**src/rtl/seg_pkg.sv**
```systemverilog
// Shared 7-segment definitions: active-high hex glyph table and its reverse lookup.
// The display encoder and the capture decoder both import this package.
package seg_pkg;

    localparam int SEG_W = 7;

    localparam logic [SEG_W-1:0] SEG_BLANK = 7'h00;

    // Index is the nibble value; bit0 = segment a ... bit6 = segment g.
    localparam logic [SEG_W-1:0] SEG_HEX_PATTERNS [16] = '{
        7'h3F, 7'h06, 7'h5B, 7'h4F, 7'h66, 7'h6D, 7'h7D, 7'h07,
        7'h7F, 7'h6F, 7'h77, 7'h7C, 7'h39, 7'h5E, 7'h79, 7'h71
    };

    // Returns {hit, nibble}; hit is 0 when the pattern is not a hex glyph.
    function automatic logic [4:0] seg_decode(input logic [SEG_W-1:0] pattern);
        logic [4:0] result;
        result = 5'b0;
        for (int i = 0; i < 16; i++) begin
            if (pattern == SEG_HEX_PATTERNS[i]) result = {1'b1, 4'(i)};
        end
        return result;
    endfunction

endpackage

```
**src/rtl/seg_capture_decoder_if.sv**
```systemverilog
// Frame hand-off bus of the capture decoder: decoded word with a valid/ready handshake.
interface seg_capture_decoder_if #(
    parameter int NUM_DIGITS = 4
);

    logic [4*NUM_DIGITS-1:0] o_word;
    logic                    o_valid;
    logic                    i_ready;

    modport master (output o_word, output o_valid, input i_ready);
    modport slave  (input o_word, input o_valid, output i_ready);

endinterface

```
**src/rtl/seg_input_filter.sv**
```systemverilog
// Two-flop synchronizer plus stability filter: strobes o_accept once when the
// synchronized value has held unchanged for STABLE_CYCLES clocks.
module seg_input_filter #(
    parameter int WIDTH         = 11,
    parameter int STABLE_CYCLES = 8
) (
    input  logic             i_clk,
    input  logic             i_rst,
    input  logic [WIDTH-1:0] i_async,
    output logic [WIDTH-1:0] o_stable,
    output logic             o_accept
);

    localparam int CNT_W = $clog2(STABLE_CYCLES + 1);

    logic [WIDTH-1:0] r_sync1;
    logic [WIDTH-1:0] r_sync2;
    logic [CNT_W-1:0] r_cnt;

    // r_sync2 is both the second synchronizer stage and the previous sample:
    // r_sync1 is the value about to become S, so the compare spots a change on
    // the same edge that S takes it, giving the 2 + STABLE_CYCLES latency.
    // NOTE: all state here uses non-blocking assignment so every flop samples
    // the pre-edge value of its neighbour, which is what makes this a shift chain.
    always_ff @(posedge i_clk or posedge i_rst) begin
        if (i_rst) begin
            r_sync1 <= '1;
            r_sync2 <= '1;
            r_cnt   <= '0;
        end else begin
            r_sync1 <= i_async;
            r_sync2 <= r_sync1;
            if (r_sync1 != r_sync2) begin
                r_cnt <= '0;
            end else if (r_cnt != CNT_W'(STABLE_CYCLES)) begin
                r_cnt <= r_cnt + 1'b1;
            end
        end
    end

    assign o_stable = r_sync2;
    assign o_accept = (r_sync1 == r_sync2) && (r_cnt == CNT_W'(STABLE_CYCLES - 1));

endmodule

```
**src/rtl/seg_capture_decoder.sv**
```systemverilog
// Samples a multiplexed active-low 7-segment bus, decodes each settled digit back
// to a nibble and hands complete frames off over a valid/ready handshake.
module seg_capture_decoder
    import seg_pkg::*;
#(
    parameter int NUM_DIGITS    = 4,
    parameter int STABLE_CYCLES = 8
) (
    input  logic                  i_clk,
    input  logic                  i_rst,
    input  logic [SEG_W-1:0]      i_segControls,
    input  logic [NUM_DIGITS-1:0] i_digitSel,
    seg_capture_decoder_if.master if_frame,
    output logic                  o_err,
    input  logic                  i_clrErr
);

    localparam int IN_W = NUM_DIGITS + SEG_W;

    logic [IN_W-1:0]         w_stable;
    logic                    w_accept;
    logic [NUM_DIGITS-1:0]   w_sel_act;
    logic [SEG_W-1:0]        w_seg_act;
    logic [4:0]              w_decoded;
    logic                    w_qualified;
    logic                    w_capture;
    logic                    w_illegal;
    logic [NUM_DIGITS-1:0]   w_cap_mask;
    logic                    w_load;
    logic [4*NUM_DIGITS-1:0] w_packed;

    logic [3:0]              r_digits [NUM_DIGITS];
    logic [NUM_DIGITS-1:0]   r_cap;
    logic [4*NUM_DIGITS-1:0] r_word;
    logic                    r_valid;
    logic                    r_err;

    seg_input_filter #(
        .WIDTH        (IN_W),
        .STABLE_CYCLES(STABLE_CYCLES)
    ) u_filter (
        .i_clk   (i_clk),
        .i_rst   (i_rst),
        .i_async ({i_digitSel, i_segControls}),
        .o_stable(w_stable),
        .o_accept(w_accept)
    );

    assign w_sel_act = ~w_stable[SEG_W +: NUM_DIGITS];
    assign w_seg_act = ~w_stable[SEG_W-1:0];
    assign w_decoded = seg_decode(w_seg_act);

    // Multi-select and blanking are normal multiplex artefacts, never errors.
    assign w_qualified = w_accept && $onehot(w_sel_act) && (w_seg_act != SEG_BLANK);
    assign w_capture   = w_qualified && w_decoded[4];
    assign w_illegal   = w_qualified && !w_decoded[4];
    assign w_cap_mask  = w_capture ? w_sel_act : {NUM_DIGITS{1'b0}};

    assign w_load = (&r_cap) && (!r_valid || if_frame.i_ready);

    // NOTE: the default assignment first keeps this block free of inferred latches.
    always_comb begin
        w_packed = '0;
        for (int n = 0; n < NUM_DIGITS; n++) begin
            w_packed[4*n +: 4] = r_digits[n];
        end
    end

    // NOTE: the digit registers are reset too; they are only a few flops and
    // this keeps o_word deterministic even if a frame ever loaded early.
    always_ff @(posedge i_clk or posedge i_rst) begin
        if (i_rst) begin
            for (int n = 0; n < NUM_DIGITS; n++) r_digits[n] <= 4'h0;
            r_cap   <= '0;
            r_word  <= '0;
            r_valid <= 1'b0;
            r_err   <= 1'b0;
        end else begin
            for (int n = 0; n < NUM_DIGITS; n++) begin
                if (w_cap_mask[n]) r_digits[n] <= w_decoded[3:0];
            end
            // A capture on the load edge survives the clear and seeds the next frame.
            r_cap <= (w_load ? {NUM_DIGITS{1'b0}} : r_cap) | w_cap_mask;
            if (w_load) begin
                r_word  <= w_packed;
                r_valid <= 1'b1;
            end else if (if_frame.i_ready) begin
                r_valid <= 1'b0;
            end
            if (w_illegal) begin
                r_err <= 1'b1;
            end else if (i_clrErr) begin
                r_err <= 1'b0;
            end
        end
    end

    assign if_frame.o_word  = r_word;
    assign if_frame.o_valid = r_valid;
    assign o_err            = r_err;

endmodule

```
**src/flat_wrapper.sv**
```systemverilog
// flat-port wrapper written by rule: the top's interface ports become plain ports
module seg_capture_decoder_flat import seg_pkg::*;
#(
    parameter int NUM_DIGITS    = 4,
    parameter int STABLE_CYCLES = 8
)
  (i_clk, i_rst, i_segControls, i_digitSel, o_err, i_clrErr, if_frame_o_word, if_frame_o_valid, if_frame_i_ready);
  seg_capture_decoder_if #(.NUM_DIGITS(NUM_DIGITS)) if_frame_i ();
  input  logic i_clk;
  input  logic i_rst;
  input  logic [SEG_W-1:0] i_segControls;
  input  logic [NUM_DIGITS-1:0] i_digitSel;
  output logic o_err;
  input  logic i_clrErr;
  output wire logic [$bits(if_frame_i.o_word)-1:0] if_frame_o_word;
  output wire logic [$bits(if_frame_i.o_valid)-1:0] if_frame_o_valid;
  input wire logic [$bits(if_frame_i.i_ready)-1:0] if_frame_i_ready;
  assign if_frame_o_word = if_frame_i.o_word;
  assign if_frame_o_valid = if_frame_i.o_valid;
  assign if_frame_i.i_ready = if_frame_i_ready;
  seg_capture_decoder #(.NUM_DIGITS(NUM_DIGITS), .STABLE_CYCLES(STABLE_CYCLES)) u_core (.i_clk(i_clk), .i_rst(i_rst), .i_segControls(i_segControls), .i_digitSel(i_digitSel), .if_frame(if_frame_i), .o_err(o_err), .i_clrErr(i_clrErr));
endmodule
```
**config.mk**
```make
export PLATFORM = asap7
export DESIGN_NAME = seg_capture_decoder_flat
export DESIGN_NICKNAME = d
export VERILOG_FILES = /design/src/rtl/seg_pkg.sv /design/src/rtl/seg_capture_decoder_if.sv /design/src/rtl/seg_input_filter.sv /design/src/rtl/seg_capture_decoder.sv /design/src/flat_wrapper.sv
export SDC_FILE = /design/constraint.sdc
export NUM_CORES = 1
export LEC_CHECK = 0
export ABC_AREA = 0
export BUFFER_PORTS_ARGS = -buffer_cell BUFx3_ASAP7_75t_R
export CORE_ASPECT_RATIO = 1.25
export CORE_UTILIZATION = 35
export CORNER = TC
export CTS_CLUSTER_SIZE = 40
export DETAILED_ROUTE_END_ITERATION = 7
export PLACE_DENSITY = 0.5
export SKIP_LAST_GASP = 1
export SLEW_MARGIN = 20
export SYNTH_ARGS = -nofsm -noshare
export SYNTH_HDL_FRONTEND = slang
export SYNTH_HIERARCHICAL = 1
export SYNTH_MINIMUM_KEEP_SIZE = 0
export SYNTH_SLANG_ARGS = --single-unit
```
**constraint.sdc**
```tcl
# times in ps, capacitances in fF
create_clock -name i_clk -period 710 [get_ports i_clk]
set_input_delay 106.5 -clock i_clk [delete_from_list [all_inputs] [get_ports i_clk]]
set_output_delay 106.5 -clock i_clk [all_outputs]
set_load 0.5 [all_outputs]
```
==> impl_metrics.tcl, run 1 <==
set metrics [dict create \
    grt_max_degree 39 \
    post-synth-top-area-cell "DFFASRHQNx1" \
    crit_top_cell "NAND2x1" \
    start_util_pct 35.6 \
    r2r_cells 9 \
    cp-start-kind "flop" \
    syn_avg_cell_area_sq_um 0.158 \
    dieArea_sq_um 182 \
    wl_microns 693 \
    fin_setup_tns_ps 0 \
    drt_iter0_markers 20 \
    fp-row-count 47 \
    cts_made_buffers 9 \
    synth_area_leaders "DFFASRHQNx1 53%, OA21x2 6.4%, NAND2x1 6.1%" \
    die_x_microns 12.3 \
    hold_class "in2reg" \
    cp-end-kind "flop" \
    max_freq_mhz 2670 \
    critical_path_class "reg2reg" \
    coreArea_sq_um 130 \
    dpl_cell_area_sq_um 53.1 \
    syn_inst 291 \
    synth.ff_latch_count 64 \
    dpl.hpwl_microns 527 \
    fin_nets 403 \
    grtUsagem3_pct 10.3 \
    r2r_start "u_core/u_filter/o_stable[6]" \
    synth_compound_area_share_pct 13.5 \
    path_clk_slew_ps 21 \
    cts-root-buf "BUFx4" \
    worstPathRequired_ps 755 \
    worstPathMaxFanout 9 \
    io_buffer_count 32 \
    synthSimpleGateAreaFrac_pct 19.2 \
    ys.flop_type "DFFASRHQNx1" \
    crit_slowest_cell "DFFASRHQNx1" \
    stdcell_count 487 \
    crit_buf_inv 0 \
    post-cts-setup-buffers 0 \
    r2r_slack_ps 336 \
    areaGrowthSynthToFinish_pct 19.8 \
    powerDensity_nw_per_um2 4890 \
    dpl.cell_count 471 \
    dr.pass1.iters 2 \
    grt_util_m4_pct 2.44 \
    synth-adder-area-share_pct 0 \
    num_vias 2673 \
    drv_cap 0 \
    hold_violations 0 \
    netlist_area_sq_um 46.1 \
    min_period_ps 374 \
    ys_warn_count 34 \
    drv_slew 0 \
    utilization_pct 42.6 \
    grt_pass1_wl_microns 1170 \
    relSlewSlack_pct 63.5 \
    synth_cell_type_count 38 \
    worst_slew_pin_slew_ps 117 \
    timing.rr.end "u_core/r_digits[7]" \
    ir_drop_mv 1.88 \
    setup_violations 0 \
    final_area_sq_um 55.2 \
    clk_latency_ps 63 \
    fin_crit_sh_pct 52.7 \
    vias_per_cell 5.49 \
    skew_ps 4.46 \
    diodes 0 \
    synth_xor_area_share_pct 5.70 \
    power.leakage_nw 37.2 \
    yosys-top-cells-count "64 x DFFASRHQNx1, 49 x INVx1, 32 x NAND2x1, 29 x OA21x2, 13 x OR3x1" \
    hold_path.startpoint "i_digitSel[3]" \
    power_mw 0.270 \
    io_pins 33 \
    grt_pass1_vias 2570 \
    synth_top_area_share_pct 52.7 \
    whs_path_depth 1 \
    route.detailed.drc 0 \
    setup_ws_ps 336 \
    routabilityCongestion 0.508 \
    synth_comb_area_leader "simple AND/OR/NAND/NOR gates" \
    worstPathArrival_ps 419 \
    rsz0062_at_grt "false" \
    cp_top_family "simple AND/OR/NAND/NOR gates" \
    postCtsHoldBufs 0 \
    status "finished clean" \
    cts.sinks 64 \
    synth.most_common_cell "DFFASRHQNx1" \
    wl_per_cell_microns 1.42 \
    grt.overflow.total 0 \
    ys_seq_area_share_pct 52.7 \
    drive_above_1_share_pct 31.8 \
    holdPathEnd "u_core/u_filter/r_sync1[10]" \
    track_usage_pct 5.03 \
    cts_tree "built" \
    fin_hold_ws_ps 41.7 \
    clk_path_buf_depth 2 \
    m2_usage_pct 9.87 \
    top_usage_layer "M3" \
    die_h_microns 14.8 \
    crit_path_cell_trace "XNOR2x1 -> AND4x2 -> AND5x1 -> NAND2x1 -> AO221x2 -> OR2x2 -> AO21x1 -> NAND2x1 -> OA21x2" \
    htreeDepth 3 \
    synthArstFlopShare_pct 100 \
    cp_slowest_stage_delay_ps 66 \
    cts_resized 0 \
    place_ws_ps 338 \
    fill_cells 677 \
    final_antenna_net_count 0 \
]
## sequential cells by signal, indices dropped and copies added, names as in the netlist
| name | flops |
|---|---|
| u_core/if_frame.o_word | 16 |
| u_core/r_digits | 16 |
| u_core/u_filter/o_stable | 11 |
| u_core/u_filter/r_sync1 | 11 |
| u_core/r_cap | 4 |
| u_core/u_filter/r_cnt | 4 |
| u_core/if_frame.o_valid | 1 |
| u_core/o_err | 1 |
## logic make-up (layout without fill, tap and decap cells)
group / count (synthesis) / count (layout)
simple gates: 89 / 89
flops: 64 / 64
compound gates: 54 / 54
other cells: 2 / 64
buf+inv: 66 / 106
xor+xnor: 16 / 16
## final cells by class
type | instances | area (sq um) | share of cell area [%]
tie | 64 | 2.80 | 5.08
multi-input combinational | 159 | 17.7 | 32.0
clock buffer | 14 | 1.91 | 3.46
inverter | 55 | 2.54 | 4.60
sequential | 64 | 24.3 | 44.0
tap | 94 | 2.74 | 4.97
clock inverter | 2 | 0.175 | 0.317
timing repair buffer | 35 | 3.06 | 5.55
## routing by layer
metal	vias up	wire, microns
M7	-	0
M6	0	0
M5	0	20
M4	18	54
M3	83	363
M2	1504	255
M1	1068	-
## where the power goes
group	total, mW	internal (mW)	leakage (nW)	switching [mW]
logic	0.0659	0.0387	23.9	0.0272
clock network	0.0912	0.0521	2.75	0.0390
registers	0.113	0.106	10.5	0.00691
## cell usage in the layout (no fill, tap or decap), types with 6 or more instances in the layout
cell type	instances
DFFASRHQNx1	64
TIEHIx1	64
INVx1	49
BUFx3	35
NAND2x1	32
OA21x2	29
OR3x1	13
XNOR2x2	10
BUFx4	9
NOR2x1	8
AND3x1	7
OAI21x1	7
AND5x1	6
## worst max path at each step
stage                                            start                 end  slack, ps  cells after the start
after floorplan           u_core/u_filter/o_stable[10]  u_core/r_digits[5]        365                     10
after global placement     u_core/u_filter/o_stable[6]  u_core/r_digits[5]        344                      9
after detailed placement    u_core/u_filter/r_sync1[7]  u_core/r_digits[6]        338                      9
after CTS                   u_core/u_filter/r_sync1[7]  u_core/r_digits[7]        335                      9
after global routing       u_core/u_filter/o_stable[6]  u_core/r_digits[7]        322                      9
final                      u_core/u_filter/o_stable[6]  u_core/r_digits[7]        336                      9
## worst register-to-register path, stage by stage (launching register included)
cell,delay (ps)
DFFASRHQNx1,66
XNOR2x1,27
AND4x2,44
AND5x1,43
NAND2x1,10
AO221x2,45
OR2x2,27
AO21x1,48
NAND2x1,23
OA21x2,24
Note: power is estimated with default switching activity, not from simulation.
==> run 2, diff against run 1 <==
--- a/config.mk
+++ b/config.mk
@@ -12,7 +12,7 @@
 export CORNER = TC
 export CTS_CLUSTER_SIZE = 40
 export DETAILED_ROUTE_END_ITERATION = 7
-export PLACE_DENSITY = 0.5
+export PLACE_DENSITY = 0.52
 export SKIP_LAST_GASP = 1
 export SLEW_MARGIN = 20
 export SYNTH_ARGS = -nofsm -noshare
==> constraint.sdc (replaced) <==
# times in ps, capacitances in fF
create_clock -name i_clk -period 310 [get_ports i_clk]
set_input_delay 46.5 -clock i_clk [delete_from_list [all_inputs] [get_ports i_clk]]
set_output_delay 46.5 -clock i_clk [all_outputs]
set_load 0.5 [all_outputs]
==> run 2 against run 1 <==
  * The flow now finishes with violations (setup timing)
  * Via count up 12%
  * Non-clock buffer count up 76
  * Flip-flop and latch count unchanged
  * First-iteration DRC count up 110%
  * Cell area up 13%
  * Hold slack worse by 37 ps
  * Sequential share of layout area down 5.2 points
  * Worst setup slack worse by 370 ps
==> impl_metrics.tcl, run 2 (synthesized netlist as in run 1, its figures left out) <==
set metrics [dict create \
    powerDensity_nw_per_um2 9900 \
    cts-root-buf "BUFx4" \
    fill_cells 683 \
    min_period_ps 341 \
    drv_slew 0 \
    dpl.hpwl_microns 563 \
    setup_ws_ps -31.0 \
    cp-end-kind "flop" \
    combPwrFrac_pct 27.3 \
    rsz0062_at_grt "true" \
    multiInputGateArea_sq_um 18.4 \
    cts_tree "built" \
    utilization_pct 48.3 \
    fin_hold_ws_ps 4.95 \
    skew_ps 3.87 \
    hold_violations 0 \
    io_pins 33 \
    crit_slowest_cell "DFFASRHQNx1" \
    seq_area_sq_um 24.3 \
    wl_m3_microns 435 \
    grt_pass1_wl_microns 1290 \
    fp-row-count 47 \
    power_mw 0.619 \
    vias_per_cell 5.28 \
    crit_top_cell "NAND2x1" \
    fin_nets 481 \
    final_antenna_net_count 0 \
    drt_iter0_markers 41 \
    drt-m2-wl_microns 278 \
    cts.sinks 64 \
    violations "setup timing" \
    worstPathArrival_ps 385 \
    start_util_pct 35.6 \
    power_frac_clock_pct 30.9 \
    grt.overflow.total 0 \
    route.detailed.drc 0 \
    place_ws_ps -38.1 \
    fin_setup_tns_ps -399 \
    max_freq_mhz 2930 \
    setup_violations 20 \
    num_vias 2984 \
    fin_crit_sh_pct 110 \
    worstPathRequired_ps 354 \
    layout_common_cells "79 x BUFx3, 64 x DFFASRHQNx1, 64 x TIEHIx1, 46 x INVx1, 32 x NAND2x1" \
    cp-start-kind "flop" \
    swShare_pct 27.4 \
    path_clk_slew_ps 21 \
    power.leakage_nw 48.2 \
    routabilityCongestion 0.505 \
    clk_path_buf_depth 2 \
    critical_path_class "reg2reg" \
    ir_drop_mv 4.72 \
    cp_slowest_stage_delay_ps 70 \
    areaGrowthSynthToFinish_pct 35.8 \
    crit_path_cell_trace "XNOR2x1 -> AND4x2 -> AND5x2 -> NAND2x1 -> AO221x2 -> OR2x2 -> AO21x2 -> NAND2x1 -> OA21x2" \
    worstPathMaxFanout 8 \
    diodes 0 \
    p_int_mw 0.449 \
    io_buffer_count 32 \
    r2r_slack_ps -31 \
    clk_latency_ps 62 \
    grt_max_degree 39 \
    cts_made_buffers 9 \
    switching_power_mw 0.170 \
    worst_slew_pin_slew_ps 118 \
    drv_cap 0 \
    coreArea_sq_um 130 \
    dr.pass1.iters 3 \
    grt_pass1_vias 2890 \
    track_usage_pct 5.51 \
    wl_microns 777 \
    dieArea_sq_um 182 \
    relSlewSlack_pct 63.2 \
    status "finished with violations" \
    wl_m4_microns 41 \
    hold_class "in2reg" \
    drive_above_1_share_pct 44.4 \
    p_seq_share_pct 41.8 \
    die_x_microns 12.3 \
    die_h_microns 14.8 \
    final_common_cell "BUFx3" \
    wl_per_cell_microns 1.38 \
    htreeDepth 3 \
]
-- run 2: cell count changes in the layout (fill, tap and decap cells not counted), moves of 2 or more --
cell     before  now
AO211x2       3    5
BUFx10        4    1
BUFx2         0   26
BUFx3        35   79
BUFx6f        0    8
BUFx8         1    3
INVx1        49   46
INVx2         4    7
-- run 2: timing repair --
action                     CTS  global route
gates cloned                 2             0
pin swaps                    7            10
hold buffers                24             0
resized for setup           10             2
setup buffers                7             1
hold endpoints to repair    13             0
setup endpoints to repair   20            20
-- run 2: worst paths after layout --
kind | from | endpoint | cells past startpoint
max reg2reg | u_core/u_filter/o_stable[2] | u_core/r_digits[6] | 9
min reg2reg | u_core/u_filter/r_sync1[0] | u_core/u_filter/o_stable[0] | 1
min in group asynchronous | i_rst | u_core/u_filter/r_cnt[0] | 3
min | i_clrErr | u_core/o_err | 3
max | u_core/u_filter/o_stable[2] | u_core/r_digits[6] | 9
max in group asynchronous | i_rst | u_core/u_filter/r_sync1[2] | 3
-- run 2: metrics by stage --
step,cell area [sq um],std cells
2_1_floorplan,48.8,353
3_3_place_gp,57.2,515
3_5_place_dp,57.2,515
4_1_cts,62.2,564
5_1_grt,62.5,565
6_report,62.5,565
-- run 2: per-layer routing --
metal	track usage, %	vias up	part of all wire (%)
M3	12.3	72	56
M6	0	0	0
M4	1.91	19	5.3
M7	0	-	0
M2	10.2	1663	36
M1	-	1230	-
M5	2.28	0	2.8
-- run 2: power by group through the flow --
stage                     sequential [mW]  clock, mW  combinational, mW
final                               0.259      0.191              0.169
after detailed placement            0.265          0              0.164
after floorplan                     0.263          0             0.0972
after global placement              0.264          0              0.163
after global routing                0.261      0.202              0.180
after CTS                           0.259      0.193              0.170
-- run 2: cell type report --
type	instances	share of cell area, %
clock buffers	15	2.87
clock inverters	1	0.140
inverters	55	4.13
multi-input cells	161	29.5
flip-flops and latches	64	38.8
well taps	94	4.38
tie cells	64	4.48
repair buffers	111	15.7
-- run 2: critical path: cells and delay by family, from the launching register on --
| kind | cells | cell delay, ps |
|---|---|---|
| simple gates | 5 | 126 |
| flops | 1 | 70 |
| compound gates | 3 | 98 |
| xor+xnor | 1 | 28 |
==> run 3, diff against run 2 <==
--- a/config.mk
+++ b/config.mk
@@ -8,11 +8,10 @@
 export ABC_AREA = 0
 export BUFFER_PORTS_ARGS = -buffer_cell BUFx3_ASAP7_75t_R
 export CORE_ASPECT_RATIO = 1.25
-export CORE_UTILIZATION = 35
+export CORE_UTILIZATION = 54
 export CORNER = TC
-export CTS_CLUSTER_SIZE = 40
 export DETAILED_ROUTE_END_ITERATION = 7
-export PLACE_DENSITY = 0.52
+export PLACE_DENSITY = 0.74
 export SKIP_LAST_GASP = 1
 export SLEW_MARGIN = 20
 export SYNTH_ARGS = -nofsm -noshare
==> run 3 against run 2 <==
  * Die area is 30% lower
  * Cell area is 1.4% lower
  * Highest routed layer unchanged
  * Register-to-register slack hardly changed
  * First-iteration DRC count is 66% higher
  * Maximum frequency hardly changed
  * Worst setup slack worse by 0.074 ps
  * Final cell count is 3.5% lower
  * The flow still finishes with violations (setup timing)
  * Clock-buffer cell count is 1 lower
  * Sequential share of layout area is 0.56 points higher
==> impl_metrics.tcl, run 3 (synthesized netlist as in run 1, its figures left out) <==
set metrics [dict create \
    vias_per_cell 5.70 \
    wl_per_cell_microns 1.41 \
    min_period_ps 341 \
    route.detailed.drc 0 \
    cts.sinks 64 \
    worstPathRequired_ps 356 \
    utilization_pct 75.2 \
    cts_made_buffers 9 \
    rsz0062_at_grt "true" \
    relSlewSlack_pct 62.1 \
    grt_max_degree 39 \
    grt_pass1_vias 3074 \
    htreeDepth 3 \
    start_util_pct 56.2 \
    grt.overflow.total 0 \
    wl_m3_microns 452 \
    hold_violations 0 \
    diodes 0 \
    clk_path_buf_depth 2 \
    worstPathArrival_ps 387 \
    dieArea_sq_um 126 \
    final_antenna_net_count 0 \
    dr.pass1.iters 3 \
    final_common_cell "BUFx3" \
    wl_m4_microns 51 \
    path_clk_slew_ps 30 \
    setup_violations 20 \
    fin_nets 482 \
    ir_drop_mv 2.98 \
    routabilityCongestion 0.528 \
    grt_pass1_wl_microns 1340 \
    r2r_slack_ps -31 \
    worst_slew_pin_slew_ps 121 \
    dpl.hpwl_microns 552 \
    worstPathMaxFanout 5 \
    cp-start-kind "flop" \
    top_layer "M5" \
    cts-root-buf "BUFx2" \
    fin_crit_sh_pct 110 \
    die_x_microns 10.3 \
    track_usage_pct 8.20 \
    areaGrowthSynthToFinish_pct 33.8 \
    io_pins 33 \
    drt_iter0_markers 68 \
    r2r_start "u_core/u_filter/r_sync1[7]" \
    drv_cap 0 \
    layout_common_cells "75 x BUFx3, 64 x DFFASRHQNx1, 64 x TIEHIx1, 45 x INVx1, 36 x BUFx2" \
    die_h_microns 12.3 \
    timing.rr.end "u_core/r_digits[5]" \
    wl_microns 770 \
    clk_latency_ps 62 \
    status "finished with violations" \
    powerDensity_nw_per_um2 9600 \
    r2r_cells 9 \
    io_buffer_count 32 \
    fp-row-count 37 \
    violations "setup timing" \
    fill_cells 388 \
    power.leakage_nw 47.5 \
    max_freq_mhz 2930 \
    setup_ws_ps -31.1 \
    fin_setup_tns_ps -447 \
    skew_ps 5.04 \
    cp-end-kind "flop" \
    critical_path_class "reg2reg" \
    drive_above_1_share_pct 43.7 \
    drv_slew 0 \
    num_vias 3107 \
    coreArea_sq_um 82.0 \
    drt-m2-wl_microns 246 \
    hold_class "in2async" \
    cts_tree "built" \
]
[run 3: cell types whose count changed in the layout (fill, tap and decap cells not counted), sizes merged]
cell,delta
AND4,+1
AO21,+1
AO211,+1
BUF,-3
[run 3: through the flow]
stage                     hold slack (ps)  cell area, sq um  instances  total power [mW]  worst slack (ps)
after global routing                 3.18              61.6        545             0.614             -37.7
after CTS                           0.880              61.5        544             0.594             -28.6
after floorplan                      36.1              48.8        353             0.360             -32.9
final                                8.71              61.6        545             0.592             -31.1
after global placement               50.5              56.5        492             0.426             -37.7
after detailed placement             50.6              56.5        492             0.428             -43.2
[run 3: area by class of cell]
class,instances,area (sq um),share of cell area [%]
multi-input combinational,164,18.6,30.2
timing repair buffer,109,9.62,15.6
tie,64,2.80,4.54
inverter,55,2.60,4.21
sequential,64,24.3,39.4
clock buffer,14,1.49,2.41
clock inverter,1,0.0875,0.142
tap,74,2.16,3.50
[run 3: critical path, cell delays in order (launching register included)]
cell         delay [ps]
DFFASRHQNx1          70
XNOR2x1              27
AND4x2               39
AND5x1               39
NAND2x1               9
AO221x2              38
OR2x2                26
AO21x2               35
NAND2x1              17
OA21x2               23
[run 3: how the worst max path moves through the flow]
stage / from / endpoint / slack (ps) / cells after the start
floorplan: u_core/u_filter/o_stable[2] / u_core/r_digits[6] / -33 / 10
global placement: u_core/u_filter/r_cnt[0] / u_core/r_cap[2] / -38 / 9
detailed placement: u_core/u_filter/r_cnt[0] / u_core/r_cap[2] / -43 / 9
CTS: u_core/u_filter/o_stable[2] / u_core/r_digits[7] / -29 / 9
global route: u_core/u_filter/o_stable[6] / u_core/r_digits[5] / -38 / 9
finish: u_core/u_filter/r_sync1[7] / u_core/r_digits[5] / -31 / 9
[run 3: what timing repair did]
| action | in CTS | in global routing |
|---|---|---|
| cloned | 5 | 0 |
| hold buffers | 25 | 1 |
| pin swaps | 5 | 2 |
| setup endpoints to repair | 20 | 20 |
| hold endpoints to repair | 13 | 1 |
| setup buffers | 7 | 0 |
| resized for setup | 7 | 1 |
[run 3: per-layer routing]
metal | track usage, % | vias up
M7 | 0 | -
M6 | 0 | 0
M5 | 2.72 | 0
M4 | 2.96 | 17
M3 | 19.6 | 130
M2 | 14.4 | 1722
M1 | - | 1238
[run 3: where the power goes]
group / switching (mW) / total, mW / internal, mW / leakage [nW]
combinational: 0.0679 / 0.169 / 0.101 / 35.1
clock: 0.0825 / 0.164 / 0.0819 / 1.88
sequential: 0.0166 / 0.258 / 0.242 / 10.5
